Note: the PDK is modified. The flow below ran on ASAP7 with modified .lib files, in which the cells' delays, pin capacitances and power were randomly rescaled. The results are therefore not those of the original ASAP7. The other PDK files (.lef, .gds, wire RC) are unchanged.

[src/rtl/alu_seq.sv]
// alu_seq: multi-cycle PIC-style ALU with W accumulator, registered C/DC/Z flags,
// a START/BUSY/DONE handshake and iterative unsigned multiply/divide.
module alu_seq #(
    parameter int unsigned WIDTH = 8,
    parameter int unsigned BW    = $clog2(WIDTH)
) (
    input  logic             CLK,
    input  logic             RST,
    input  logic             START,
    input  logic [4:0]       OP,
    input  logic             WE,
    input  logic [BW-1:0]    B,
    input  logic [WIDTH-1:0] FI,
    input  logic             CI,
    output logic             BUSY,
    output logic             DONE,
    output logic [WIDTH-1:0] FO,
    output logic [WIDTH-1:0] FO_HI,
    output logic             CO,
    output logic             DC,
    output logic             Z
);

    localparam int unsigned Half = WIDTH / 2;

    localparam logic [4:0] OpPsw = 5'h00;
    localparam logic [4:0] OpClr = 5'h01;
    localparam logic [4:0] OpAdd = 5'h02;
    localparam logic [4:0] OpSub = 5'h03;
    localparam logic [4:0] OpDec = 5'h04;
    localparam logic [4:0] OpInc = 5'h05;
    localparam logic [4:0] OpIor = 5'h06;
    localparam logic [4:0] OpAnd = 5'h07;
    localparam logic [4:0] OpXor = 5'h08;
    localparam logic [4:0] OpPsf = 5'h09;
    localparam logic [4:0] OpCom = 5'h0A;
    localparam logic [4:0] OpRrf = 5'h0B;
    localparam logic [4:0] OpRlf = 5'h0C;
    localparam logic [4:0] OpSwp = 5'h0D;
    localparam logic [4:0] OpBcf = 5'h0E;
    localparam logic [4:0] OpBsf = 5'h0F;
    localparam logic [4:0] OpBtf = 5'h10;
    localparam logic [4:0] OpMul = 5'h11;
    localparam logic [4:0] OpDiv = 5'h12;

    typedef enum logic [1:0] {StIdle, StIter, StFin} state_e;

    state_e           state_q, state_d;
    logic [BW-1:0]    cnt_q, cnt_d;
    logic             div_q, div_d;
    logic             we_q, we_d;
    logic [WIDTH-1:0] opnd_q, opnd_d;   // multiplicand (MUL) or divisor (DIV)
    logic [WIDTH-1:0] hi_q, hi_d;       // partial product high / partial remainder
    logic [WIDTH-1:0] lo_q, lo_d;       // multiplier shifting out / quotient shifting in
    logic [WIDTH-1:0] w_q, w_d;
    logic [WIDTH-1:0] fo_q, fo_d;
    logic [WIDTH-1:0] fo_hi_q, fo_hi_d;
    logic             co_q, co_d;
    logic             dc_q, dc_d;
    logic             z_q, z_d;
    logic             done_q, done_d;

    // Single-cycle datapath signals
    logic [WIDTH:0]   add_full, sub_full;
    logic [Half:0]    add_half, sub_half;
    logic [WIDTH-1:0] bit_mask;
    logic [WIDTH-1:0] s_fo;
    logic             s_co, s_dc, s_z;
    logic             s_upd_co, s_upd_dc, s_upd_z;

    // Iteration step signals
    logic [WIDTH:0]   mul_sum;
    logic [WIDTH:0]   rem_s, trial;
    logic [WIDTH-1:0] step_hi, step_lo;

    assign add_full = {1'b0, FI} + {1'b0, w_q};
    assign sub_full = {1'b0, FI} + {1'b0, ~w_q} + {{WIDTH{1'b0}}, 1'b1};
    assign add_half = {1'b0, FI[Half-1:0]} + {1'b0, w_q[Half-1:0]};
    assign sub_half = {1'b0, FI[Half-1:0]} + {1'b0, ~w_q[Half-1:0]} + {{Half{1'b0}}, 1'b1};
    assign bit_mask = {{(WIDTH-1){1'b0}}, 1'b1} << B;

    // Single-cycle operation result and which flags it updates
    always_comb begin
        s_fo     = '0;
        s_co     = 1'b0;
        s_dc     = 1'b0;
        s_z      = 1'b0;
        s_upd_co = 1'b0;
        s_upd_dc = 1'b0;
        s_upd_z  = 1'b1;
        case (OP)
            OpPsw: s_fo = w_q;
            OpClr: s_fo = '0;
            OpAdd: begin
                s_fo     = add_full[WIDTH-1:0];
                s_co     = add_full[WIDTH];
                s_dc     = add_half[Half];
                s_upd_co = 1'b1;
                s_upd_dc = 1'b1;
            end
            OpSub: begin
                s_fo     = sub_full[WIDTH-1:0];
                s_co     = sub_full[WIDTH];
                s_dc     = sub_half[Half];
                s_upd_co = 1'b1;
                s_upd_dc = 1'b1;
            end
            OpDec: s_fo = FI - {{(WIDTH-1){1'b0}}, 1'b1};
            OpInc: s_fo = FI + {{(WIDTH-1){1'b0}}, 1'b1};
            OpIor: s_fo = FI | w_q;
            OpAnd: s_fo = FI & w_q;
            OpXor: s_fo = FI ^ w_q;
            OpPsf: s_fo = FI;
            OpCom: s_fo = ~FI;
            OpRrf: begin
                s_fo     = {CI, FI[WIDTH-1:1]};
                s_co     = FI[0];
                s_upd_co = 1'b1;
                s_upd_z  = 1'b0;
            end
            OpRlf: begin
                s_fo     = {FI[WIDTH-2:0], CI};
                s_co     = FI[WIDTH-1];
                s_upd_co = 1'b1;
                s_upd_z  = 1'b0;
            end
            OpSwp: begin
                s_fo    = {FI[Half-1:0], FI[WIDTH-1:Half]};
                s_upd_z = 1'b0;
            end
            OpBcf: begin
                s_fo    = FI & ~bit_mask;
                s_upd_z = 1'b0;
            end
            OpBsf: begin
                s_fo    = FI | bit_mask;
                s_upd_z = 1'b0;
            end
            OpBtf: s_fo = FI;
            default: begin
                // Unknown code: zero result, all flags hold
                s_fo    = '0;
                s_upd_z = 1'b0;
            end
        endcase
        s_z = (OP == OpBtf) ? ~FI[B] : (s_fo == '0);
    end

    // One shift-add (MUL) or restoring subtract-shift (DIV) step
    always_comb begin
        mul_sum = {1'b0, hi_q} + (lo_q[0] ? {1'b0, opnd_q} : '0);
        rem_s   = {hi_q, lo_q[WIDTH-1]};
        trial   = rem_s - {1'b0, opnd_q};
        if (div_q) begin
            // trial[WIDTH] set means the shifted remainder was below the divisor
            if (!trial[WIDTH]) begin
                step_hi = trial[WIDTH-1:0];
                step_lo = {lo_q[WIDTH-2:0], 1'b1};
            end else begin
                step_hi = rem_s[WIDTH-1:0];
                step_lo = {lo_q[WIDTH-2:0], 1'b0};
            end
        end else begin
            step_hi = mul_sum[WIDTH:1];
            step_lo = {mul_sum[0], lo_q[WIDTH-1:1]};
        end
    end

    // FSM next state, result/flag/W updates
    always_comb begin
        state_d = state_q;
        cnt_d   = cnt_q;
        div_d   = div_q;
        we_d    = we_q;
        opnd_d  = opnd_q;
        hi_d    = hi_q;
        lo_d    = lo_q;
        w_d     = w_q;
        fo_d    = fo_q;
        fo_hi_d = fo_hi_q;
        co_d    = co_q;
        dc_d    = dc_q;
        z_d     = z_q;
        done_d  = 1'b0;
        case (state_q)
            StIdle: begin
                if (START) begin
                    if (OP == OpMul) begin
                        div_d   = 1'b0;
                        we_d    = WE;
                        cnt_d   = '0;
                        hi_d    = '0;
                        lo_d    = w_q;
                        opnd_d  = FI;
                        state_d = StIter;
                    end else if (OP == OpDiv) begin
                        div_d = 1'b1;
                        we_d  = WE;
                        if (w_q == '0) begin
                            // Divide by zero resolves immediately
                            fo_d    = '1;
                            fo_hi_d = FI;
                            co_d    = 1'b1;
                            z_d     = 1'b0;
                            done_d  = 1'b1;
                            if (WE) begin
                                w_d = '1;
                            end
                            state_d = StFin;
                        end else begin
                            cnt_d   = '0;
                            hi_d    = '0;
                            lo_d    = FI;
                            opnd_d  = w_q;
                            state_d = StIter;
                        end
                    end else begin
                        fo_d    = s_fo;
                        fo_hi_d = '0;
                        done_d  = 1'b1;
                        if (s_upd_co) begin
                            co_d = s_co;
                        end
                        if (s_upd_dc) begin
                            dc_d = s_dc;
                        end
                        if (s_upd_z) begin
                            z_d = s_z;
                        end
                        if (WE) begin
                            w_d = s_fo;
                        end
                    end
                end
            end
            StIter: begin
                hi_d  = step_hi;
                lo_d  = step_lo;
                cnt_d = cnt_q + {{(BW-1){1'b0}}, 1'b1};
                if (cnt_q == BW'(WIDTH - 1)) begin
                    fo_d    = step_lo;
                    fo_hi_d = step_hi;
                    done_d  = 1'b1;
                    if (div_q) begin
                        co_d = 1'b0;
                        z_d  = (step_lo == '0);
                    end else begin
                        co_d = |step_hi;
                        z_d  = ~|{step_hi, step_lo};
                    end
                    if (we_q) begin
                        w_d = step_lo;
                    end
                    state_d = StFin;
                end
            end
            StFin: state_d = StIdle;
            default: state_d = StIdle;
        endcase
    end

    // State registers with synchronous reset
    always_ff @(posedge CLK) begin
        if (RST) begin
            state_q <= StIdle;
            cnt_q   <= '0;
            div_q   <= 1'b0;
            we_q    <= 1'b0;
            opnd_q  <= '0;
            hi_q    <= '0;
            lo_q    <= '0;
            w_q     <= '0;
            fo_q    <= '0;
            fo_hi_q <= '0;
            co_q    <= 1'b0;
            dc_q    <= 1'b0;
            z_q     <= 1'b0;
            done_q  <= 1'b0;
        end else begin
            state_q <= state_d;
            cnt_q   <= cnt_d;
            div_q   <= div_d;
            we_q    <= we_d;
            opnd_q  <= opnd_d;
            hi_q    <= hi_d;
            lo_q    <= lo_d;
            w_q     <= w_d;
            fo_q    <= fo_d;
            fo_hi_q <= fo_hi_d;
            co_q    <= co_d;
            dc_q    <= dc_d;
            z_q     <= z_d;
            done_q  <= done_d;
        end
    end

    assign BUSY  = (state_q != StIdle);
    assign DONE  = done_q;
    assign FO    = fo_q;
    assign FO_HI = fo_hi_q;
    assign CO    = co_q;
    assign DC    = dc_q;
    assign Z     = z_q;

endmodule

[config.mk]
export PLATFORM = asap7
export DESIGN_NAME = alu_seq
export DESIGN_NICKNAME = d
export VERILOG_FILES = /design/src/rtl/alu_seq.sv
export SDC_FILE = /design/constraint.sdc
export NUM_CORES = 1
export LEC_CHECK = 0
export ABC_AREA = 1
export BC_NLDM_LIB_FILES = /design/modified/asap7sc7p5t_AO_RVT_FF_nldm_211120.lib /design/modified/asap7sc7p5t_INVBUF_RVT_FF_nldm_220122.lib /design/modified/asap7sc7p5t_OA_RVT_FF_nldm_211120.lib /design/modified/asap7sc7p5t_SIMPLE_RVT_FF_nldm_211120.lib /design/modified/asap7sc7p5t_SEQ_RVT_FF_nldm_220123.lib
export BUFFER_PORTS_ARGS = -buffer_cell BUFx4_ASAP7_75t_R
export CAP_MARGIN = 20
export CELL_PAD_IN_SITES_DETAIL_PLACEMENT = 0
export CELL_PAD_IN_SITES_GLOBAL_PLACEMENT = 1
export CORE_MARGIN = 1
export CORE_UTILIZATION = 49
export CORNER = BC
export CTS_BUF_LIST = BUFx4_ASAP7_75t_R BUFx8_ASAP7_75t_R
export DETAILED_ROUTE_END_ITERATION = 6
export GPL_TIMING_DRIVEN = 0
export PLACE_DENSITY = 0.95
export SYNTH_ARGS = -nofsm -noshare
export SYNTH_HDL_FRONTEND = slang
export SYNTH_SLANG_ARGS = --single-unit
export TNS_END_PERCENT = 100
[constraint.sdc]
# times in ps, capacitances in fF
create_clock -name CLK -period 510 [get_ports CLK]
set_input_delay 25.5 -clock CLK [delete_from_list [all_inputs] [get_ports CLK]]
set_output_delay 25.5 -clock CLK [all_outputs]
set_load 1 [all_outputs]
[asap7_excerpts/config.mk]
# From asap7/config.mk (excerpt)
# The design's config.mk overrides what is set with ?=.
export DONT_USE_CELLS          = *x1p*_ASAP7* *xp*_ASAP7*
export DONT_USE_CELLS          += SDF* ICG*
export IO_PLACER_H             ?= M4
export IO_PLACER_V             ?= M5
export PLACE_DENSITY ?= 0.60
export MIN_ROUTING_LAYER       ?= M2
export MIN_CLK_ROUTING_LAYER   ?= M4
export MAX_ROUTING_LAYER       ?= M7
[asap7_excerpts/tech.lef]
# From asap7/lef/asap7_tech_1x_201209.lef (excerpt)
LAYER M1
  TYPE ROUTING ;
  DIRECTION VERTICAL ;
  PITCH 0.036 ;
  WIDTH 0.018 ;
END M1
LAYER M2
  TYPE ROUTING ;
  DIRECTION HORIZONTAL ;
  WIDTH 0.018 ;
  PITCH 0.045 0.036 ;
END M2
LAYER M3
  TYPE ROUTING ;
  DIRECTION VERTICAL ;
  PITCH 0.036 ;
  WIDTH 0.018 ;
END M3
LAYER M4
  TYPE ROUTING ;
  DIRECTION HORIZONTAL ;
  PITCH 0.048 ;
  WIDTH 0.024 ;
END M4
LAYER M5
  TYPE ROUTING ;
  DIRECTION VERTICAL ;
  PITCH 0.048 ;
  WIDTH 0.024 ;
END M5
LAYER M6
  TYPE ROUTING ;
  DIRECTION HORIZONTAL ;
  PITCH 0.064 ;
  WIDTH 0.032 ;
END M6
LAYER M7
  TYPE ROUTING ;
  DIRECTION VERTICAL ;
  PITCH 0.064 ;
  WIDTH 0.032 ;
  TYPE ROUTING ;
  DIRECTION VERTICAL ;
END M7
# From asap7/lef/asap7sc7p5t_28_R_1x_220121a.lef (excerpt)
SITE asap7sc7p5t
  CLASS CORE ;
  SIZE 0.054 BY 0.270 ;
END asap7sc7p5t
[asap7_excerpts/setRC.tcl]
# From asap7/setRC.tcl (excerpt)
# kohm/um and fF/um, for estimates until the routed wires are extracted.
set_layer_rc -layer M2 -resistance 4.62311E-02 -capacitance 1.84542E-01
set_layer_rc -layer M3 -resistance 3.63251E-02 -capacitance 1.53955E-01
set_layer_rc -layer M4 -resistance 2.03083E-02 -capacitance 1.89434E-01
set_layer_rc -layer M5 -resistance 1.93005E-02 -capacitance 1.71593E-01
set_layer_rc -layer M6 -resistance 1.18619E-02 -capacitance 1.76146E-01
set_layer_rc -layer M7 -resistance 1.25311E-02 -capacitance 1.47030E-01
set_wire_rc -signal -resistance 3.23151E-02 -capacitance 1.73323E-01
set_wire_rc -clock -resistance 5.13971E-02 -capacitance 1.44549E-01
[asap7_excerpts/modified/cells.lib]
/* modified .lib (not the original values) */
/* An excerpt, not the whole library; the values are the modified ones that the flow read. Cells:
   for some kinds of gate, the type with the most instances after synthesis (run 1). Some cells of
   the worst setup path after layout (run 1) are included. Some of that path's arcs have their delay
   table, with only the index points near the path's slews and loads. Where several tables fit an
   arc's edges, the slowest sets its delay; tables that set no delay on this path are left out.
   Further tables are examples, with their first few index points only. Units and nominal
   conditions, the same in each file, are given once. Other cells, attributes and tables are
   omitted. */
/* /design/modified/asap7sc7p5t_AO_RVT_FF_nldm_211120.lib (modified) */
library (asap7sc7p5t_AO_RVT_FF_nldm_211120) {
  delay_model : table_lookup;
  capacitive_load_unit (1,ff);
  leakage_power_unit : "1pW";
  time_unit : "1ps";
  voltage_unit : "1V";
  input_threshold_pct_fall : 50;
  input_threshold_pct_rise : 50;
  nom_voltage : 0.77;
  output_threshold_pct_fall : 50;
  output_threshold_pct_rise : 50;
  slew_lower_threshold_pct_fall : 10;
  slew_lower_threshold_pct_rise : 10;
  slew_upper_threshold_pct_fall : 90;
  slew_upper_threshold_pct_rise : 90;
  lu_table_template (delay_template_7x7_x1) {
    variable_1 : input_net_transition;
    variable_2 : total_output_net_capacitance;
  }
  cell (AO21x1_ASAP7_75t_R) {
    area : 0.08748;
    leakage_power () {
      value : 54.9501;
    }
    pin (Y) {
      direction : output;
      function : "(A1 * A2) + (B)";
      timing () {
        related_pin : "A1";
        timing_sense : positive_unate;
        timing_type : combinational;
        cell_fall (delay_template_7x7_x1) {
          index_1 ("10, 20, 40, 80");
          index_2 ("1.44, 2.88");
          values ( \
            "26.7191, 32.3631", \
            "31.0315, 36.686", \
            "37.3758, 43.1926", \
            "46.5789, 52.3035" \
          );
        }
      }
    }
    pin (A1) {
      direction : input;
      capacitance : 0.576607;
    }
    pin (A2) {
      direction : input;
      capacitance : 0.589781;
    }
    pin (B) {
      direction : input;
      capacitance : 0.590051;
    }
  }
}
/* /design/modified/asap7sc7p5t_INVBUF_RVT_FF_nldm_220122.lib (modified) */
library (asap7sc7p5t_INVBUF_RVT_FF_nldm_211120) {
  lu_table_template (delay_template_7x7_x1) {
    variable_1 : input_net_transition;
    variable_2 : total_output_net_capacitance;
  }
  cell (BUFx2_ASAP7_75t_R) {
    area : 0.0729;
    leakage_power () {
      value : 75.6714;
    }
    pin (Y) {
      direction : output;
      function : "A";
    }
    pin (A) {
      direction : input;
      capacitance : 0.4097;
    }
  }
  cell (BUFx6f_ASAP7_75t_R) {
    area : 0.1458;
    pin (Y) {
      direction : output;
      function : "A";
      timing () {
        related_pin : "A";
        timing_sense : positive_unate;
        timing_type : combinational;
        cell_rise (delay_template_7x7_x1) {
          index_1 ("10, 20");
          index_2 ("2.88, 5.76");
          values ( \
            "23.9798, 27.1572", \
            "28.746, 31.9602" \
          );
        }
      }
    }
    pin (A) {
      direction : input;
      capacitance : 0.946544;
    }
  }
  cell (INVx1_ASAP7_75t_R) {
    area : 0.04374;
    leakage_power () {
      value : 34.5732;
    }
    pin (Y) {
      direction : output;
      function : "!A";
      timing () {
        related_pin : "A";
        timing_sense : negative_unate;
        timing_type : combinational;
        cell_fall (delay_template_7x7_x1) {
          index_1 ("20, 40, 80, 160");
          index_2 ("0.72, 1.44, 2.88");
          values ( \
            "11.6086, 15.8499, 22.3999", \
            "14.5876, 20.3061, 29.1631", \
            "18.1055, 25.779, 37.4728", \
            "21.9083, 32.1436, 47.8341" \
          );
        }
      }
    }
    pin (A) {
      direction : input;
      capacitance : 0.546973;
    }
  }
}
/* /design/modified/asap7sc7p5t_OA_RVT_FF_nldm_211120.lib (modified) */
library (asap7sc7p5t_OA_RVT_FF_nldm_211120) {
  lu_table_template (delay_template_7x7_x1) {
    variable_1 : input_net_transition;
    variable_2 : total_output_net_capacitance;
  }
  cell (OA211x2_ASAP7_75t_R) {
    area : 0.11664;
    pin (Y) {
      direction : output;
      function : "(A1 * B * C) + (A2 * B * C)";
      timing () {
        related_pin : "A1";
        timing_sense : positive_unate;
        timing_type : combinational;
        cell_rise (delay_template_7x7_x1) {
          index_1 ("10, 20");
          index_2 ("1.44, 2.88");
          values ( \
            "38.025, 43.1285", \
            "43.0271, 48.2545" \
          );
        }
      }
    }
    pin (A1) {
      direction : input;
      capacitance : 0.465403;
    }
    pin (A2) {
      direction : input;
      capacitance : 0.49056;
    }
    pin (B) {
      direction : input;
      capacitance : 0.375835;
    }
    pin (C) {
      direction : input;
      capacitance : 0.384644;
    }
  }
  cell (OA21x2_ASAP7_75t_R) {
    area : 0.10206;
    leakage_power () {
      value : 106.554;
    }
    pin (Y) {
      direction : output;
      function : "(A1 * B) + (A2 * B)";
    }
    pin (A1) {
      direction : input;
      capacitance : 0.531787;
    }
    pin (A2) {
      direction : input;
      capacitance : 0.557701;
    }
    pin (B) {
      direction : input;
      capacitance : 0.547236;
    }
  }
}
/* /design/modified/asap7sc7p5t_SIMPLE_RVT_FF_nldm_211120.lib (modified) */
library (asap7sc7p5t_SIMPLE_RVT_FF_nldm_250407) {
  lu_table_template (delay_template_7x7) {
    variable_1 : input_net_transition;
    variable_2 : total_output_net_capacitance;
  }
  power_lut_template (power_template_7x7) {
    variable_1 : input_transition_time;
    variable_2 : total_output_net_capacitance;
  }
  cell (AND3x1_ASAP7_75t_R) {
    area : 0.08748;
    cell_leakage_power : 39.979;
    leakage_power () {
      value : 39.979;
    }
    pin (Y) {
      direction : output;
      function : "(A * B * C)";
      timing () {
        related_pin : "A";
        timing_sense : positive_unate;
        timing_type : combinational;
        cell_rise (delay_template_7x7) {
          index_1 ("5, 10");
          index_2 ("0.72, 1.44, 2.88");
          values ( \
            "27.0981, 31.5023, 39.0226", \
            "29.2585, 33.6381, 41.1468" \
          );
        }
      }
    }
    pin (A) {
      direction : input;
      capacitance : 0.581457;
    }
    pin (B) {
      direction : input;
      capacitance : 0.545078;
    }
    pin (C) {
      direction : input;
      capacitance : 0.574421;
    }
  }
  cell (FAx1_ASAP7_75t_R) {
    area : 0.20412;
    cell_leakage_power : 157.064;
    leakage_power () {
      value : 157.064;
    }
    pin (CON) {
      direction : output;
      function : "(!A * !B) + (!A * !CI) + (!B * !CI)";
    }
    pin (SN) {
      direction : output;
      function : "(A * B * !CI) + (A * !B * CI) + (!A * B * CI) + (!A * !B * !CI)";
    }
    pin (A) {
      direction : input;
      capacitance : 2.04328;
    }
    pin (B) {
      direction : input;
      capacitance : 2.24198;
    }
    pin (CI) {
      direction : input;
      capacitance : 1.65129;
    }
  }
  cell (MAJx2_ASAP7_75t_R) {
    area : 0.13122;
    pin (Y) {
      direction : output;
      function : "(A * B) + (A * C) + (B * C)";
      timing () {
        related_pin : "B";
        timing_sense : positive_unate;
        timing_type : combinational;
        when : "(A * !C)";
        cell_fall (delay_template_7x7) {
          index_1 ("10, 20, 40");
          index_2 ("2.88, 5.76, 11.52");
          values ( \
            "33.5773, 39.3357, 49.3662", \
            "37.5746, 43.325, 53.367", \
            "44.9512, 50.7833, 60.8533" \
          );
        }
      }
    }
    pin (A) {
      direction : input;
      capacitance : 0.660089;
    }
    pin (B) {
      direction : input;
      capacitance : 1.2507;
    }
    pin (C) {
      direction : input;
      capacitance : 1.07706;
    }
  }
  cell (NAND2x1_ASAP7_75t_R) {
    area : 0.08748;
    cell_leakage_power : 68.6414;
    leakage_power () {
      value : 68.6414;
    }
    pin (Y) {
      direction : output;
      function : "(!A) + (!B)";
      internal_power () {
        related_pin : "B";
        rise_power (power_template_7x7) {
          index_1 ("5, 10, 20");
          index_2 ("0.72, 1.44, 2.88");
          values ( \
            "0.233093, 0.254846, 0.274749", \
            "0.212594, 0.231467, 0.253419", \
            "0.205348, 0.216638, 0.231785" \
          );
        }
      }
    }
    pin (A) {
      direction : input;
      capacitance : 0.938713;
    }
    pin (B) {
      direction : input;
      capacitance : 0.940078;
    }
  }
  cell (NAND3x1_ASAP7_75t_R) {
    area : 0.16038;
    pin (Y) {
      direction : output;
      function : "(!A) + (!B) + (!C)";
      timing () {
        related_pin : "B";
        timing_sense : negative_unate;
        timing_type : combinational;
        cell_rise (delay_template_7x7) {
          index_1 ("10, 20, 40");
          index_2 ("1.44, 2.88");
          values ( \
            "16.1195, 21.0933", \
            "20.2557, 25.268", \
            "26.8044, 33.1229" \
          );
        }
      }
    }
    pin (A) {
      direction : input;
      capacitance : 1.23599;
    }
    pin (B) {
      direction : input;
      capacitance : 1.20231;
    }
    pin (C) {
      direction : input;
      capacitance : 1.16007;
    }
  }
  cell (NOR2x1_ASAP7_75t_R) {
    area : 0.08748;
    cell_leakage_power : 32.5698;
    leakage_power () {
      value : 32.5698;
    }
    pin (Y) {
      direction : output;
      function : "(!A * !B)";
      timing () {
        related_pin : "B";
        timing_sense : negative_unate;
        timing_type : combinational;
        cell_fall (delay_template_7x7) {
          index_1 ("20, 40, 80");
          index_2 ("0.72, 1.44");
          values ( \
            "10.308, 13.369", \
            "13.006, 16.9848", \
            "16.575, 21.8099" \
          );
        }
      }
      internal_power () {
        related_pin : "B";
        rise_power (power_template_7x7) {
          index_1 ("5, 10, 20");
          index_2 ("0.72, 1.44, 2.88");
          values ( \
            "0.483705, 0.494883, 0.503874", \
            "0.471276, 0.480547, 0.492764", \
            "0.46908, 0.473784, 0.481575" \
          );
        }
      }
    }
    pin (A) {
      direction : input;
      capacitance : 0.99139;
    }
    pin (B) {
      direction : input;
      capacitance : 1.00481;
    }
  }
  cell (OR2x2_ASAP7_75t_R) {
    area : 0.08748;
    cell_leakage_power : 123.887;
    leakage_power () {
      value : 123.887;
    }
    pin (Y) {
      direction : output;
      function : "(A) + (B)";
      timing () {
        related_pin : "A";
        timing_sense : positive_unate;
        timing_type : combinational;
        cell_rise (delay_template_7x7) {
          index_1 ("5, 10");
          index_2 ("1.44, 2.88, 5.76");
          values ( \
            "21.4256, 24.9585, 31.1867", \
            "23.7666, 27.2904, 33.5301" \
          );
        }
      }
    }
    pin (A) {
      direction : input;
      capacitance : 0.516707;
    }
    pin (B) {
      direction : input;
      capacitance : 0.514838;
    }
  }
  cell (XOR2x2_ASAP7_75t_R) {
    area : 0.16038;
    cell_leakage_power : 108.827;
    leakage_power () {
      value : 108.827;
    }
    pin (Y) {
      direction : output;
      function : "(A * !B) + (!A * B)";
      timing () {
        related_pin : "A";
        timing_sense : non_unate;
        timing_type : combinational;
        cell_rise (delay_template_7x7) {
          index_1 ("5, 10, 20");
          index_2 ("1.44, 2.88");
          values ( \
            "25.3486, 28.1855", \
            "26.9587, 29.8002", \
            "29.7591, 32.6029" \
          );
        }
      }
    }
    pin (A) {
      direction : input;
      capacitance : 0.707036;
    }
    pin (B) {
      direction : input;
      capacitance : 0.768035;
    }
  }
}
/* /design/modified/asap7sc7p5t_SEQ_RVT_FF_nldm_220123.lib (modified) */
library (asap7sc7p5t_SEQ_RVT_FF_nldm_220123) {
  lu_table_template (delay_template_7x7) {
    variable_1 : input_net_transition;
    variable_2 : total_output_net_capacitance;
  }
  power_lut_template (passive_power_template_7x1) {
    variable_1 : input_transition_time;
  }
  cell (DFFHQNx1_ASAP7_75t_R) {
    area : 0.2916;
    leakage_power () {
      value : 128.093;
    }
    pin (QN) {
      direction : output;
      function : "IQN";
      timing () {
        related_pin : "CLK";
        timing_sense : non_unate;
        timing_type : rising_edge;
        cell_rise (delay_template_7x7) {
          index_1 ("20, 40");
          index_2 ("2.88, 5.76");
          values ( \
            "62.072, 74.1991", \
            "67.0063, 79.1319" \
          );
        }
      }
    }
    pin (CLK) {
      direction : input;
      capacitance : 0.391508;
      internal_power () {
        when : "(!D * !QN)";
        fall_power (passive_power_template_7x1) {
          index_1 ("5, 10");
          values ( \
            "0.364969, 0.362023" \
          );
        }
      }
    }
    pin (D) {
      direction : input;
      capacitance : 0.466012;
    }
    ff (IQN,IQNN) {
      clocked_on : "CLK";
      next_state : "!D";
    }
  }
}
(results with the modified .lib)
# [After elaboration in Yosys (flattened, before gate mapping)]
# Index checks and enable logic that the tools add are counted.
[totals] reg_bits=59 word_cells=180 output_inout_bits=21 inputBits=21
[op_classes] bitwise_logic=12 n_reduce_logical=24 n_mux=85 shift=1 add_sub_neg=11 order_cmp=1 eq_ne=32
[op_table] operator="$mux 8" n=33
[op_table] operator="$pmux 8 s15" n=1
[op_table] operator="$pmux 8 s2" n=5
[op_table] operator="$eq 5x4->1 const B" n=8
[op_table] operator="$mux 1" n=29
[op_table] operator="$add 8x8->9" n=3
[op_table] operator="$logic_not 8->1" n=3
[op_table] operator="$not 8->8" n=3
[op_table] operator="$ne 3x3->1 const B" n=7
[op_table] operator="$eq 5x3->1 const B" n=4
[op_table] operator="$and 8x8->8" n=2
[op_table] operator="$or 8x8->8" n=2
[op_table] operator="$reduce_or 16->1" n=1
[op_table] operator="$eq 5x5->1 const B" n=3
[op_table] operator="$mux 3" n=4
[op_table] operator="$reduce_and 6->1" n=2
[op_table] operator="$reduce_or 12->1" n=1
[op_table] operator="$add 4x4->5" n=2
[op_table] operator="$eq 5x2->1 const B" n=2
[op_table] operator="$mux 2" n=5
[op_table] operator="$ne 2x2->1 const B" n=5
[op_table] operator="$reduce_and 5->1" n=2
[op_table] operator="$add 9x1->9 const B" n=1
[op_table] operator="$sub 9x8->9" n=1
[op_table] operator="other kinds (27)" n=37

# [Longest topological paths before layout]
# Gate-level depths: netlist (run 1).
[depth] ltp_word=11 ltp_mapped=23 depth_no_buf=23

# [Least setup slack after synthesis (run 1)]
# No wires, ideal clock.
[synth_timing] path_kind="reg2reg" start="register w_q[1]" end="register fo_q[5] (netlist: FO[5])" slack_ps=25.4 path_buffers=2 period_less_slack_ps=484.6 required_ps=489.8 setup_time_ps=20.2 arrival_time_ps=464.4 path_stages_with_launch=15 path_cell_list="DFFHQNx1 > BUFx4f > INVx1 > MAJx2 > MAJx2 > AO21x1 > FAx1 > OAI22x1 > NOR2x1 > NAND3x1 > NOR3x1 > NAND2x2 > OA21x2 > OA211x2 > BUFx6f"
[synth_via] elab_chain_len=8 elab_cells_between_ends=12 classes_between="add/sub (3); eq/ne (1); mux (5); bitwise (1); reduce/logical (2)"
[synth_rtl] element="from (decl)" line_no="55" text="logic [WIDTH-1:0] w_q, w_d;"
[synth_rtl] element="from (signal assigned)" line_no="287" text="w_q <= w_d;"
[synth_rtl] element="$not 8->8" line_no="77" text="assign sub_full = {1'b0, FI} + {1'b0, ~w_q} + {{WIDTH{1'b0}}, 1'b1};"
[synth_rtl] element="$add 8x8->9" line_no="77"
[synth_rtl] element="$add 9x1->9" line_no="77"
[synth_rtl] element="$pmux 8 s15" line_no="91" text="case (OP)"
[synth_rtl] element="$mux 8" line_no="196" text="end else if (OP == OpDiv) begin"
[synth_rtl] element="$mux 8" line_no="188" text="if (OP == OpMul) begin"
[synth_rtl] element="$mux 8" line_no="187" text="if (START) begin"
[synth_rtl] element="$pmux 8 s2" line_no="185" text="case (state_q)"
[synth_rtl] element="to (signal assigned)" line_no="288" text="fo_q <= fo_d;"
[synth_rtl] element="to (decl)" line_no="56" text="logic [WIDTH-1:0] fo_q, fo_d;"
# Parallel ways exist; a longest one is shown, timed or not. The select of a mux whose other input is x is not followed.
# A chain may end at the register's enable or synchronous reset.

# [Worst setup path after layout (run 1)]
[layout_timing] start="register w_q[2]" end="register fo_q[5] (netlist: FO[5])"
# Same word-level chain as after synthesis.

# [Use of the excerpt's cells after synthesis (run 1)]
[synth_cell_usage] lib_cell="NAND2x1" n=184 total_area_um2=16.096
[synth_cell_usage] lib_cell="NOR2x1" n=158 total_area_um2=13.822
[synth_cell_usage] lib_cell="INVx1" n=94 total_area_um2=4.112
[synth_cell_usage] lib_cell="AO21x1" n=63 total_area_um2=5.511
[synth_cell_usage] lib_cell="DFFHQNx1" n=59 total_area_um2=17.204
[synth_cell_usage] lib_cell="BUFx2" n=34 total_area_um2=2.479
[synth_cell_usage] lib_cell="XOR2x2" n=30 total_area_um2=4.811
[synth_cell_usage] lib_cell="OA21x2" n=30 total_area_um2=3.062
[synth_cell_usage] lib_cell="NAND3x1" n=24 total_area_um2=3.849
[synth_cell_usage] lib_cell="AND3x1" n=18 total_area_um2=1.575
[synth_cell_usage] lib_cell="OA211x2" n=16 total_area_um2=1.866
[synth_cell_usage] lib_cell="BUFx6f" n=13 total_area_um2=1.895
[synth_cell_usage] lib_cell="FAx1" n=11 total_area_um2=2.245
[synth_cell_usage] lib_cell="OR2x2" n=9 total_area_um2=0.787
[synth_cell_usage] lib_cell="MAJx2" n=5 total_area_um2=0.656
[synth_cell_usage] lib_cell="other types (29)" n=207 total_area_um2=25.121
[synth_cell_usage] lib_cell="total" n=955 total_area_um2=105.093

# [Cell delays on the worst setup path of the routed design (run 1)]
# Extracted parasitics: loads include the wires, and delays are computed at the effective capacitance, not at the whole load.
[layout_path_start] path_kind="reg2reg" launch_clock_arrival_ps=86.7
[layout_arcs] lib_cell="DFFHQNx1" pins="CLK->QN" edges="rise->rise" input_wire_delay_ps=0.0 input_slew_ps=25.8 load_fF=3.01 cell_delay_ps=63.9
[layout_arcs] lib_cell="BUFx3" pins="A->Y" edges="rise->rise" input_wire_delay_ps=0.3 input_slew_ps=35.8 load_fF=9.39 cell_delay_ps=49.4
[layout_arcs] lib_cell="INVx1" pins="A->Y" edges="rise->fall" input_wire_delay_ps=1.3 input_slew_ps=43.9 load_fF=2.47 cell_delay_ps=27.3
[layout_arcs] lib_cell="MAJx2" pins="B->Y" edges="fall->fall" input_wire_delay_ps=0.1 input_slew_ps=34.8 load_fF=4.94 cell_delay_ps=46.7
[layout_arcs] lib_cell="AO21x1" pins="A1->Y" edges="fall->fall" input_wire_delay_ps=0.9 input_slew_ps=26.3 load_fF=1.79 cell_delay_ps=34.4
[layout_arcs] lib_cell="FAx1" pins="CI->CON" edges="fall->rise" input_wire_delay_ps=0.1 input_slew_ps=19.1 load_fF=1.56 cell_delay_ps=30.5
[layout_arcs] lib_cell="FAx1" pins="CON->SN" edges="rise->fall" input_wire_delay_ps=0.0 input_slew_ps=46.4 load_fF=1.36 cell_delay_ps=24.7
[layout_arcs] lib_cell="OAI22x1" pins="A2->Y" edges="fall->rise" input_wire_delay_ps=0.2 input_slew_ps=42.6 load_fF=1.08 cell_delay_ps=29.7
[layout_arcs] lib_cell="NOR2x1" pins="B->Y" edges="rise->fall" input_wire_delay_ps=0.0 input_slew_ps=50.9 load_fF=1.34 cell_delay_ps=17.6
[layout_arcs] lib_cell="NAND3x1" pins="B->Y" edges="fall->rise" input_wire_delay_ps=0.1 input_slew_ps=20.6 load_fF=1.58 cell_delay_ps=20.9
[layout_arcs] lib_cell="NOR3x1" pins="A->Y" edges="rise->fall" input_wire_delay_ps=0.2 input_slew_ps=25.4 load_fF=2.04 cell_delay_ps=17.8
[layout_arcs] lib_cell="NAND2x2" pins="B->Y" edges="fall->rise" input_wire_delay_ps=0.2 input_slew_ps=26.3 load_fF=2.32 cell_delay_ps=16.2
[layout_arcs] lib_cell="OA21x2" pins="A1->Y" edges="rise->rise" input_wire_delay_ps=0.4 input_slew_ps=18.4 load_fF=1.65 cell_delay_ps=36.6
[layout_arcs] lib_cell="OA211x2" pins="A1->Y" edges="rise->rise" input_wire_delay_ps=0.1 input_slew_ps=18.8 load_fF=1.06 cell_delay_ps=41.0
[layout_arcs] lib_cell="BUFx6f" pins="A->Y" edges="rise->rise" input_wire_delay_ps=0.1 input_slew_ps=17.1 load_fF=0.50 cell_delay_ps=24.7
[layout_path_end] arrival_time_ps=572.2 required_ps=588.3 slack_ps=16.1

(results with the modified .lib)
==> results of run 1 <==
## synth_stat cells (2+ instances only)
cell type,number
BUFx2,34
OR2x2,9
NAND3x2,2
MAJx2,5
NOR2x2,7
BUFx4f,3
INVx4,2
OAI22x1,7
NOR2x1,158
BUFx6f,13
XNOR2x2,11
OR3x1,4
OA21x2,30
INVx2,22
NAND3x1,24
XOR2x2,30
AO221x1,3
INVx3,6
FAx1,11
AND2x2,14
BUFx3,7
DFFHQNx1,59
OR5x1,3
NAND2x2,14
AND4x1,2
AOI22x1,5
OAI21x1,15
AO22x1,3
AOI21x1,49
OA211x2,16
NAND2x1,184
AOI211x1,6
INVx1,94
AND3x1,18
AO21x1,63
NOR3x1,14
## layout make-up
| class | instances | area, um2 |
|---|---|---|
| tap | 106 | 3.09 |
| sequential | 59 | 17.2 |
| inverter | 125 | 6.17 |
| clock inverter | 5 | 0.335 |
| timing repair buffer | 43 | 4.21 |
| fill | 1192 | 94.6 |
| buffer | 58 | 5.66 |
| clock buffer | 11 | 1.20 |
| multi-input combinational | 712 | 76.1 |
## metrics by stage
| stage | TNS (ps) | power, mW | std cells | utilization | hold slack, ps |
|---|---|---|---|---|---|
| 3_5_place_dp | -6.65 | 0.306 | 1095 | 0.535 | 56.3 |
| 3_3_place_gp | -11.7 | 0.305 | 1095 | 0.535 | 55.7 |
| 4_1_cts | 0 | 0.409 | 1113 | 0.543 | 0.778 |
| 5_1_grt | -0.485 | 0.426 | 1119 | 0.546 | 9.43 |
| 2_1_floorplan | 0 | 0.270 | 955 | - | 53.4 |
| 6_report | 0 | 0.411 | 1119 | 0.546 | 12.1 |
## worst paths after layout
| kind | endpoint | cells past startpoint |
|---|---|---|
| worst max register to register | FO[5] | 13 |
| worst min-delay path | FO_HI[0] | 4 |
| worst max-delay path | FO[5] | 13 |
| worst min register to register | FO_HI[4] | 1 |
## report_power, final
part	leakage, nW	total [mW]	switching (mW)	internal (mW)
clock	1.02	0.105	0.0554	0.0491
sequential	8.27	0.100	0.00661	0.0937
combinational	57.0	0.206	0.126	0.0797
## routing by layer
layer,GRT usage,vias to the layer above,part of all wire
M1,-,3093,-
M4,0.0158,43,0.074
M2,0.239,4200,0.38
M6,0,0,0
M5,0.0205,0,0.020
M3,0.233,386,0.53
M7,0,-,0
## sequential cells by signal, indices dropped and copies added (netlist names)
register and count:
div_q 1, cnt_q 3, lo_q 8, FO_HI 8, DONE 1, we_q 1, DC 1, w_q 8
hi_q 8, CO 1, state_q 2, FO 8, opnd_q 8, Z 1
## cell families (layout without fill, tap and decap cells)
group | after synthesis | after routing | synth area share
AOI/OAI and AO/OA | 199 | 199 | 0.208
buffers and inverters | 184 | 242 | 0.113
and+or+nand+nor | 455 | 455 | 0.424
DFF | 59 | 59 | 0.164
adders and majority gates | 16 | 16 | 0.0276
xor gates and xnor gates | 42 | 42 | 0.0642
## placed cells by master, fill, tap and decap left out, drive strengths merged, types with 2 or more instances in the layout
cell type,n
FA,11
OR5,3
OAI22,7
MAJ,5
NOR2,165
DFFHQN,59
AOI22,5
INV,130
OAI21,15
AOI211,6
AO22,3
NAND2,198
AND2,14
AND4,2
AOI21,49
AND3,18
AO21,63
XOR2,31
OA21,30
OR2,9
OR3,4
XNOR2,11
BUF,112
OA211,16
AO221,3
NOR3,15
NAND3,26
## critical path, cell delays in order (launching register included)
cell,delay [ps]
DFFHQNx1,64
BUFx3,49
INVx1,27
MAJx2,47
AO21x1,34
FAx1,55
OAI22x1,30
NOR2x1,18
NAND3x1,21
NOR3x1,18
NAND2x2,16
OA21x2,37
OA211x2,41
BUFx6f,25
## repair_timing
item,CTS,global route
setup buffers,0,6
gates resized for setup,1,6
hold endpoints to repair,8,1
hold buffers,2,1
endpoints found under the setup margin,1,3
pin swaps,0,0
==> results by stage, run 1 <==
Yosys:
- Synthesis instantiated 44 different standard cells from the library.
- After synthesis, the cell types taking the most area are DFFHQNx1 16%, NAND2x1 15%, NOR2x1 13%.
- The share of synthesized flip-flops with an asynchronous set or reset is 0.
- The share of the Yosys chip area taken by registers is 0.164.
- The combined area of all synthesized cells is 105 um2.
- The share of synthesized area in the top cell type comes to 0.164.
- Counting every net in the synthesized netlist gives 987.
- The top cell type by total area after synthesis is DFFHQNx1.
- After synthesis, the mean cell area works out to 0.110 um2.
- Among all flip-flop cells after synthesis, the most frequent one is DFFHQNx1.
- For this run, the number of Yosys warnings is 1.
- The synthesized instance count is 955.
- The register bit count reported by yosys is 59.

Setup path:
- The endpoint arrival time on the critical path is 572 ps.
- STA classifies the critical path startpoint as a register.
- The worst register-to-register path begins at w_q[2].
- The required time at the endpoint of the critical path is 588 ps.
- The kind of end point of the critical path is a register.
- The setup check on the worst reg-to-reg path leaves a slack of 16 ps.
- The category of the most critical setup path is reg2reg.
- The timing startpoint of the critical path is w_q[2].
- The biggest fanout along the worst timing path is 7.

Global route:
- The wire length of the first global-routing pass is 3710 um.
- The via count of the first global-routing pass is 7051.
- The total global-route track usage is 0.106.
- For this run the aggregate overflow at the end of global routing stands at 0.
- The pin count of the biggest net entering global routing is 11.

Run status:
- The run finished with clean final reports.

Drt:
- The detailed-route wire length per cell is 2.16 um.
- Before antenna repair, the detailed router went through 4 iterations.
- The wire length the detailed router placed on M2 is 921 um.
- In the routed design, unresolved DRC markers number 0.
- The count of antenna-violating nets left after detailed routing is 0.
- Across all layers, the routed design uses 7722 vias.
- After detailed routing, the M4 layer carries 178 um of wire.
- The total wire length is 2420 um.
- The vias per cell is 6.90.
- Detailed routing placed a total of 1270 um of wire on M3.
- The first routing iteration left 136 violations.

Timing:
- The count of final hold-check violations was 0.
- The maximum frequency from static timing analysis is 2020 MHz.
- The clock skew after layout is 4.32 ps.
- The total setup violations reported at the end of the flow is 0.
- Measured against its own limit, the worst slew margin works out to 0.696.
- The number of pins with negative max-slew slack in the final report is 0.
- Once routing completed, OpenROAD measured the worst setup slack at 16.1 ps.
- The minimum clock period is 494 ps.
- Dividing the final minimum period by the clock period gives 0.968.
- At the pin with the least slew margin, the transition time is 97.3 ps.

CTS:
- No sink is reached through more buffers than the 2 on the longest clock path.
- The root buffer cell chosen for the clock tree is BUFx4.
- Clock latency on the worst-skew pair, taken at its later pin, is 87 ps.
- The clock tree from TritonCTS is built.
- The depth of the CTS H-tree is 3.
- CTS saw 59 sinks.
- The clock input transition at the sequential cells of the worst setup and hold paths is 26 ps.
- The total CTS buffers is 9.

Pwr:
- In this run the static leakage power is 66.3 nW.
- The cell area power density is 3600 nW/um2.
- Across the VDD grid, the largest voltage drop is 0.00109 V.

Placed design:
- The HPWL after detailed placement is 1940 um.
- The routability congestion estimate is 0.602.
- Before CTS, the worst setup slack after placement is -6.65 ps.
- After detailed placement, the total cell area comes to 112 um2.
- Input and output buffers added on the ports amount to 34.

Finish:
- Compared with the post-synthesis result, the final layout area differs by 8.48%.
- Of the cells placed in the final design, the portion with a size suffix greater than 1 is 0.288.
- The number of antenna diodes in the final layout is 0.
- The net count of the finished layout is 1040.
- The post-route cell area is 114 um2.

Worst hold path:
- The kind of path behind the tightest hold check is in2reg.
- The startpoint identified for the worst hold timing path is FI[0].

Floorplan:
- The boundary pin count is 42.
- In this run the core area contains 53 standard-cell rows.
- The die is 16.6 um tall.
- The initial utilization of the core area, before any placement, comes to 0.504.
- The total die area is 277 um2.
- The chip width is 16.6 um.
- The core region is 209 um2.

Flow run:
- The tool flagged a number of max-cap violations equal to 0.
No activity file was read; power rests on OpenSTA's default activity.
==> run 2: changes to the inputs <==
==> constraint.sdc (replaced) <==
# times in ps, capacitances in fF
create_clock -name CLK -period 510 [get_ports CLK]
set_input_delay 76.5 -clock CLK [delete_from_list [all_inputs] [get_ports CLK]]
set_output_delay 76.5 -clock CLK [all_outputs]
set_load 1 [all_outputs]
(results with the modified .lib)
==> run 2 against run 1 <==
Compared with the run above:
- global-route usage barely moved
- first-iteration DRC count increased by 5.9%
- clock-buffer cell count unchanged
- total power barely moved
- clock skew grew 0.15 ps
- combinational power is essentially flat
- register-to-register slack worse by 2 ps
- wire length did not move
- clock power about the same
- final area down 0.19%
- largest power group unchanged
- highest routed layer unchanged
==> results by stage, run 2 (synthesis gave the netlist of run 1 again) <==
CTS:
- The buffer type at the clock tree root is BUFx4 (unchanged).
- The clock network latency to the later pin of the worst-skew pair is 87 ps (about the same).
- The number of buffers on the longest clock path is 2 (unchanged).
- The clock input transition at the sequential cells of the worst setup and hold paths was 27 ps (was 26 ps).
- The depth of the CTS H-tree is 3 (unchanged).
- The clock tree from TritonCTS is built (unchanged).
- The clock sink count is 59 (unchanged).
- The total CTS buffers is 9 (unchanged).

Placed design:
- The routability congestion estimate is 0.602 (unchanged).
- The HPWL after detailed placement was 1940 um (unchanged).
- The number of port buffers is 34 (unchanged).

Floorplan:
- The chip width is 16.6 um (unchanged).
- The starting density of the core is 0.504 (unchanged).
- The overall die height came to 16.6 um (unchanged).
- The area of the core is 209 um2 (unchanged).
- The boundary pin count is 42 (unchanged).
- The standard-cell row count was 53 (unchanged).
- The total die area is 277 um2 (unchanged).

Global route:
- The highest-utilization routing layer at the global route stage was M2 (unchanged).
- The wire length of the first global-routing pass was 3710 um (about the same).
- The total global routing overflow came to 0 (unchanged).
- The global-route M3 utilization is 0.233 (about the same).
- The M4 global-route usage is 0.0160 (was 0.0158).
- The via count of the first global-routing pass is 7047 (was 7051).
- The M2 track demand over resource in global routing is 0.239 (about the same).
- The pin count of the biggest net entering global routing is 11 (unchanged).
- The total global-route track usage is 0.106 (about the same).

Pwr:
- The maximum vdd ir drop came to 0.00108 V (was 0.00109 V).
- The total power was 410 uW (was 411 uW).
- The cell area power density is 3610 nW/um2 (was 3600 nW/um2).
- The standby leakage power is 66.2 nW (was 66.3 nW).

Drt:
- The total vias in the final route is 7772 (was 7722).
- The first-pass iteration count of the detailed router is 4 (unchanged).
- The count of antenna-violating nets left after detailed routing is 0 (unchanged).
- The total wire length is 2420 um (unchanged).
- The detailed-route wire length per cell is 2.17 um (was 2.16 um).
- The detailed-route DRC error count is 0 (unchanged).
- The vias per cell is 6.96 (was 6.90).
- The number of DRC markers after the initial detailed-route iteration is 144 (was 136).

Setup path:
- The kind of end point of the critical path was a register (unchanged).
- The category of the most critical setup path is reg2reg (unchanged).
- The startpoint type of the worst setup path is a register (unchanged).
- The required time at the endpoint of the critical path is 589 ps (was 588 ps).
- The endpoint arrival time on the critical path is 574 ps (was 572 ps).
- The biggest fanout along the worst timing path is 7 (unchanged).

Timing:
- The worst slew margin relative to its limit is 0.701 (was 0.696).
- The total setup violations reported at the end of the flow is 0 (unchanged).
- The count of final hold-check violations is 0 (unchanged).
- The number of pins with negative max-slew slack in the final report is 0 (unchanged).
- The part of the cycle the worst path needs came to 0.972 (was 0.968).
- The maximum frequency from static timing analysis is 2020 MHz (about the same).
- The slew of the pin with the lowest slew margin is 95.7 ps (was 97.3 ps).
- The clock skew after layout is 4.47 ps (was 4.32 ps).
- The total negative slack for setup checks is 0 ps (unchanged).
- The minimum clock period is 495 ps (was 494 ps).

Finish:
- The most frequent standard cell in the layout excluding fill and tap cells is NAND2x1 (unchanged).
- The share of layout cells above drive strength 1 was 0.286 (was 0.288).
- The fill cell total of the finished layout was 1191 (was 1192).
- The area growth from synthesis to layout came to 8.27% (was 8.48%).
- Leading cell types in the layout, fill and taps excluded: 183 x NAND2x1, 158 x NOR2x1, 92 x INVx1 (unchanged).
- The net total in the final layout is 1037 (was 1040).
- The number of diodes is 0 (unchanged).
- The final standard cell utilization of the core is 0.545 (was 0.546).

Worst hold path:
- The kind of path behind the tightest hold check is in2reg (unchanged).

Run status:
- Outcome: finished, final reports clean (unchanged).

Flow run:
- The reported max-cap violation count is 0 (unchanged).
==> run 2: cell types whose count changed in the layout (fill, tap and decap cells not counted), sizes merged <==
cell / delta
BUF: -3
==> run 2: worst paths after layout <==
path / slack, ps / from / endpoint / cells past startpoint
setup / recovery: 15 / w_q[2] / FO[5] / 13
hold / removal: 40 / RST / FO[0] / 3
setup reg to reg: 15 / w_q[2] / FO[5] / 13
hold reg to reg: 57 / FO_HI[4] / FO_HI[4] / 1
==> run 2: metal layers <==
layer  share of wire  wire, um
M7                 0         0
M6                 0         0
M5             0.020        48
M4             0.071       171
M3              0.53      1270
M2              0.38       926
==> run 2: area by class of cell <==
class / count / area (um2) / share of cell area
timing repair buffer: 40 / 3.99 / 0.0351
tap: 106 / 3.09 / 0.0272
inverter: 125 / 6.17 / 0.0542
multi-input combinational: 712 / 76.1 / 0.669
clock buffer: 11 / 1.20 / 0.0105
clock inverter: 5 / 0.335 / 0.00295
buffer: 58 / 5.66 / 0.0497
sequential: 59 / 17.2 / 0.151
==> run 2: critical path: stages, from the launching register on <==
cell and delay (ps):
DFFHQNx1 64, BUFx3 50, INVx1 28, MAJx2 47
AO21x1 34, FAx1 55, OAI22x1 30, NOR2x1 17
NAND3x1 21, NOR3x1 18, NAND2x2 16, OA21x2 37
OA211x2 41, BUFx6f 25
==> run 2: where the power goes <==
part / switching (mW) / total (mW) / leakage, nW / internal, mW
Sequential: 0.00660 / 0.100 / 8.27 / 0.0937
Clock: 0.0557 / 0.105 / 1.02 / 0.0491
Combinational: 0.126 / 0.205 / 56.9 / 0.0794
Total: 0.188 / 0.410 / 66.2 / 0.222
==> run 2: per-stage QoR <==
stage	setup WS (ps)	hold slack (ps)	std cells	area, um2
floorplan	2.24	53.4	955	105
finish	14.5	39.9	1116	114
CTS	6.60	39.3	1111	113
global route	-0.485	37.5	1116	114
global placement	-35.1	55.7	1095	112
detailed placement	-33.3	56.3	1095	112
==> run 2: what timing repair did <==
action,in CTS,in global routing
endpoints found under the setup margin,1,3
hold buffers,0,0
resized for setup,1,6
setup buffers,0,6
==> run 3: changes to the inputs <==
CORE_UTILIZATION = 53   (was 49)
clock period = 599 ps   (was 510 ps; I/O delays follow)
(results with the modified .lib)
==> run 3 against run 2 <==
Compared with the run above:
- total power shrank 15%
- critical path depth grew 1
- clock skew grew 0.084 ps
- sequential cell count is the same
- global-route usage grew 1.0 points
- largest power group unchanged
- clock power shrank 15%
==> results by stage, run 3 (synthesis gave the netlist of run 1 again) <==
Timing:
- The number of pins with negative max-slew slack in the final report is 0 (unchanged).
- The minimum clock period is 533 ps (was 495 ps).
- The slew of the pin with the lowest slew margin is 98.6 ps (was 95.7 ps).
- The total setup violations reported at the end of the flow was 0 (unchanged).
- The part of the cycle the worst path needs is 0.889 (was 0.972).
- Setup repair after global routing left no endpoint under its margin.
- The clock skew after layout is 4.56 ps (was 4.47 ps).
- The worst slew margin relative to its limit is 0.692 (was 0.701).
- The count of final hold-check violations is 0 (unchanged).
- The final hold slack is 54.4 ps (was 39.9 ps).
- The maximum frequency from static timing analysis is 1880 MHz (was 2020 MHz).
- The total negative slack for setup checks is 0 ps (unchanged).

Pwr:
- The net switching power is 160 uW (was 188 uW).
- The maximum vdd ir drop is 0.00126 V (was 0.00108 V).
- The total power came to 349 uW (was 410 uW).
- The internal power contribution is 189 uW (was 222 uW).
- The standby leakage power was 65.3 nW (was 66.2 nW).
- The switching share of power is 0.459 (was 0.458).
- The power share of the clock group came to 0.256 (was 0.255).
- The relative contribution of sequential cells to total power is 0.243 (was 0.244).
- The portion of total power attributed to combinational logic came to 0.502 (was 0.500).
- The cell area power density is 3090 nW/um2 (was 3610 nW/um2).

Flow run:
- The reported max-cap violation count is 0 (unchanged).

Placed design:
- The number of port buffers was 34 (unchanged).
- The total instance count after detailed placement is 1091 (was 1095).
- The HPWL after detailed placement is 1950 um (was 1940 um).
- The routability congestion estimate is 0.609 (was 0.602).

CTS:
- The total of cells resized after clock tree synthesis came to 0 (was 1).
- The clock network latency to the later pin of the worst-skew pair came to 86 ps (was 87 ps).
- The number of buffers on the longest clock path is 2 (unchanged).
- The clock tree from TritonCTS was built (unchanged).
- The number of post-CTS setup repair buffers is 0 (unchanged).
- The total CTS buffers is 9 (unchanged).
- The number of hold buffers added after cts is 0 (unchanged).
- The clock input transition at the sequential cells of the worst setup and hold paths is 27 ps (about the same).
- The buffer type at the clock tree root is BUFx4 (unchanged).
- The depth of the CTS H-tree is 3 (unchanged).
- The clock sink count came to 59 (unchanged).

Drt:
- The count of antenna-violating nets left after detailed routing is 0 (unchanged).
- The detailed-route wire length per cell was 2.21 um (was 2.17 um).
- The vias per cell is 7.10 (was 6.96).
- The number of DRC markers after the initial detailed-route iteration is 102 (was 144).
- The total vias in the final route is 7859 (was 7772).
- The first-pass iteration count of the detailed router is 4 (unchanged).
- The detailed-route DRC error count is 0 (unchanged).
- The total wire length came to 2440 um (was 2420 um).

Global route:
- The M2 track demand over resource in global routing is 0.259 (was 0.239).
- The total global-route track usage was 0.116 (was 0.106).
- The via count of the first global-routing pass came to 7187 (was 7047).
- The pin count of the biggest net entering global routing is 11 (unchanged).
- The highest-utilization routing layer at the global route stage is M2 (unchanged).
- The total global routing overflow is 0 (unchanged).
- The global-route M3 utilization is 0.258 (was 0.233).
- The M4 global-route usage came to 0.0166 (was 0.0160).
- The wire length of the first global-routing pass is 3800 um (was 3710 um).

Setup path:
- The startpoint type of the worst setup path is a register (unchanged).
- The kind of end point of the critical path is a register (unchanged).
- The biggest fanout along the worst timing path was 6 (was 7).
- The category of the most critical setup path is reg2reg (unchanged).
- The endpoint arrival time on the critical path came to 610 ps (was 574 ps).
- The required time at the endpoint of the critical path is 676 ps (was 589 ps).

Finish:
- The net total in the final layout is 1032 (was 1037).
- The fill cell total of the finished layout came to 1121 (was 1191).
- The final standard cell utilization of the core is 0.585 (was 0.545).
- The share of layout cells above drive strength 1 was 0.278 (was 0.286).
- Leading cell types in the layout, fill and taps excluded: 184 x NAND2x1, 158 x NOR2x1, 94 x INVx1 (was 183 x NAND2x1, 158 x NOR2x1, 92 x INVx1).
- The number of diodes was 0 (unchanged).
- The final cell count without fillers is 1107 (was 1116).
- The area growth from synthesis to layout came to 7.59% (was 8.27%).
- The most frequent standard cell in the layout excluding fill and tap cells was NAND2x1 (unchanged).

Worst hold path:
- The kind of path behind the tightest hold check was in2reg (unchanged).

Floorplan:
- The total die area is 259 um2 (was 277 um2).
- The standard-cell row count came to 51 (was 53).
- The overall die height is 16.1 um (was 16.6 um).
- The area of the core is 193 um2 (was 209 um2).
- The starting density of the core was 0.544 (was 0.504).
- The chip width is 16.1 um (was 16.6 um).
- The boundary pin count is 42 (unchanged).

Run status:
- Outcome: finished, final reports clean (unchanged).
==> run 3: path summary, 6_finish.rpt <==
check / slack (ps) / to / startpoint / cells after the start
max: 66 / FO[5] / w_q[1] / 14
min: 54 / FO_HI[6] / RST / 3
max reg2reg: 66 / FO[5] / w_q[1] / 14
min reg2reg: 58 / FO_HI[7] / FO_HI[7] / 1
==> run 3: layout make-up <==
type / instances / area [um2] / share of cell area
multi-input combinational: 712 / 76.0 / 0.673
timing repair buffer: 34 / 3.47 / 0.0307
clock inverter: 5 / 0.335 / 0.00297
buffer: 59 / 5.72 / 0.0505
sequential: 59 / 17.2 / 0.152
inverter: 125 / 6.12 / 0.0542
clock buffer: 11 / 1.20 / 0.0106
tap: 102 / 2.97 / 0.0263
==> run 3: per-stage QoR <==
stage               area, um2  setup slack (ps)
global placement          112              36.0
floorplan                 105              77.9
detailed placement        112              29.8
finish                    113              66.3
global route              113              50.9
CTS                       113              72.5
==> run 3: critical path: stages (launching register included) <==
cell	delay, ps
DFFHQNx1	53
BUFx4f	36
INVx1	43
MAJx2	47
MAJx2	35
AO21x1	36
FAx1	60
OAI22x1	32
NOR2x1	18
NAND3x1	21
NOR3x1	19
NAND2x2	16
OA21x2	38
OA211x2	42
BUFx6f	25
==> run 3: power groups by stage <==
stage | clock network (mW) | logic [mW] | registers (mW)
after global placement | 0 | 0.172 | 0.0876
final | 0.0893 | 0.175 | 0.0847
after global routing | 0.0949 | 0.182 | 0.0852
after CTS | 0.0895 | 0.174 | 0.0847
after floorplan | 0 | 0.143 | 0.0869
after detailed placement | 0 | 0.173 | 0.0877
==> run 3: metal layers <==
metal  vias to the layer above  wire length [um]
M3                         413              1310
M5                           0                38
M4                          42               186
M7                           -                 0
M1                        3077                 -
M2                        4327               911
M6                           0                 0
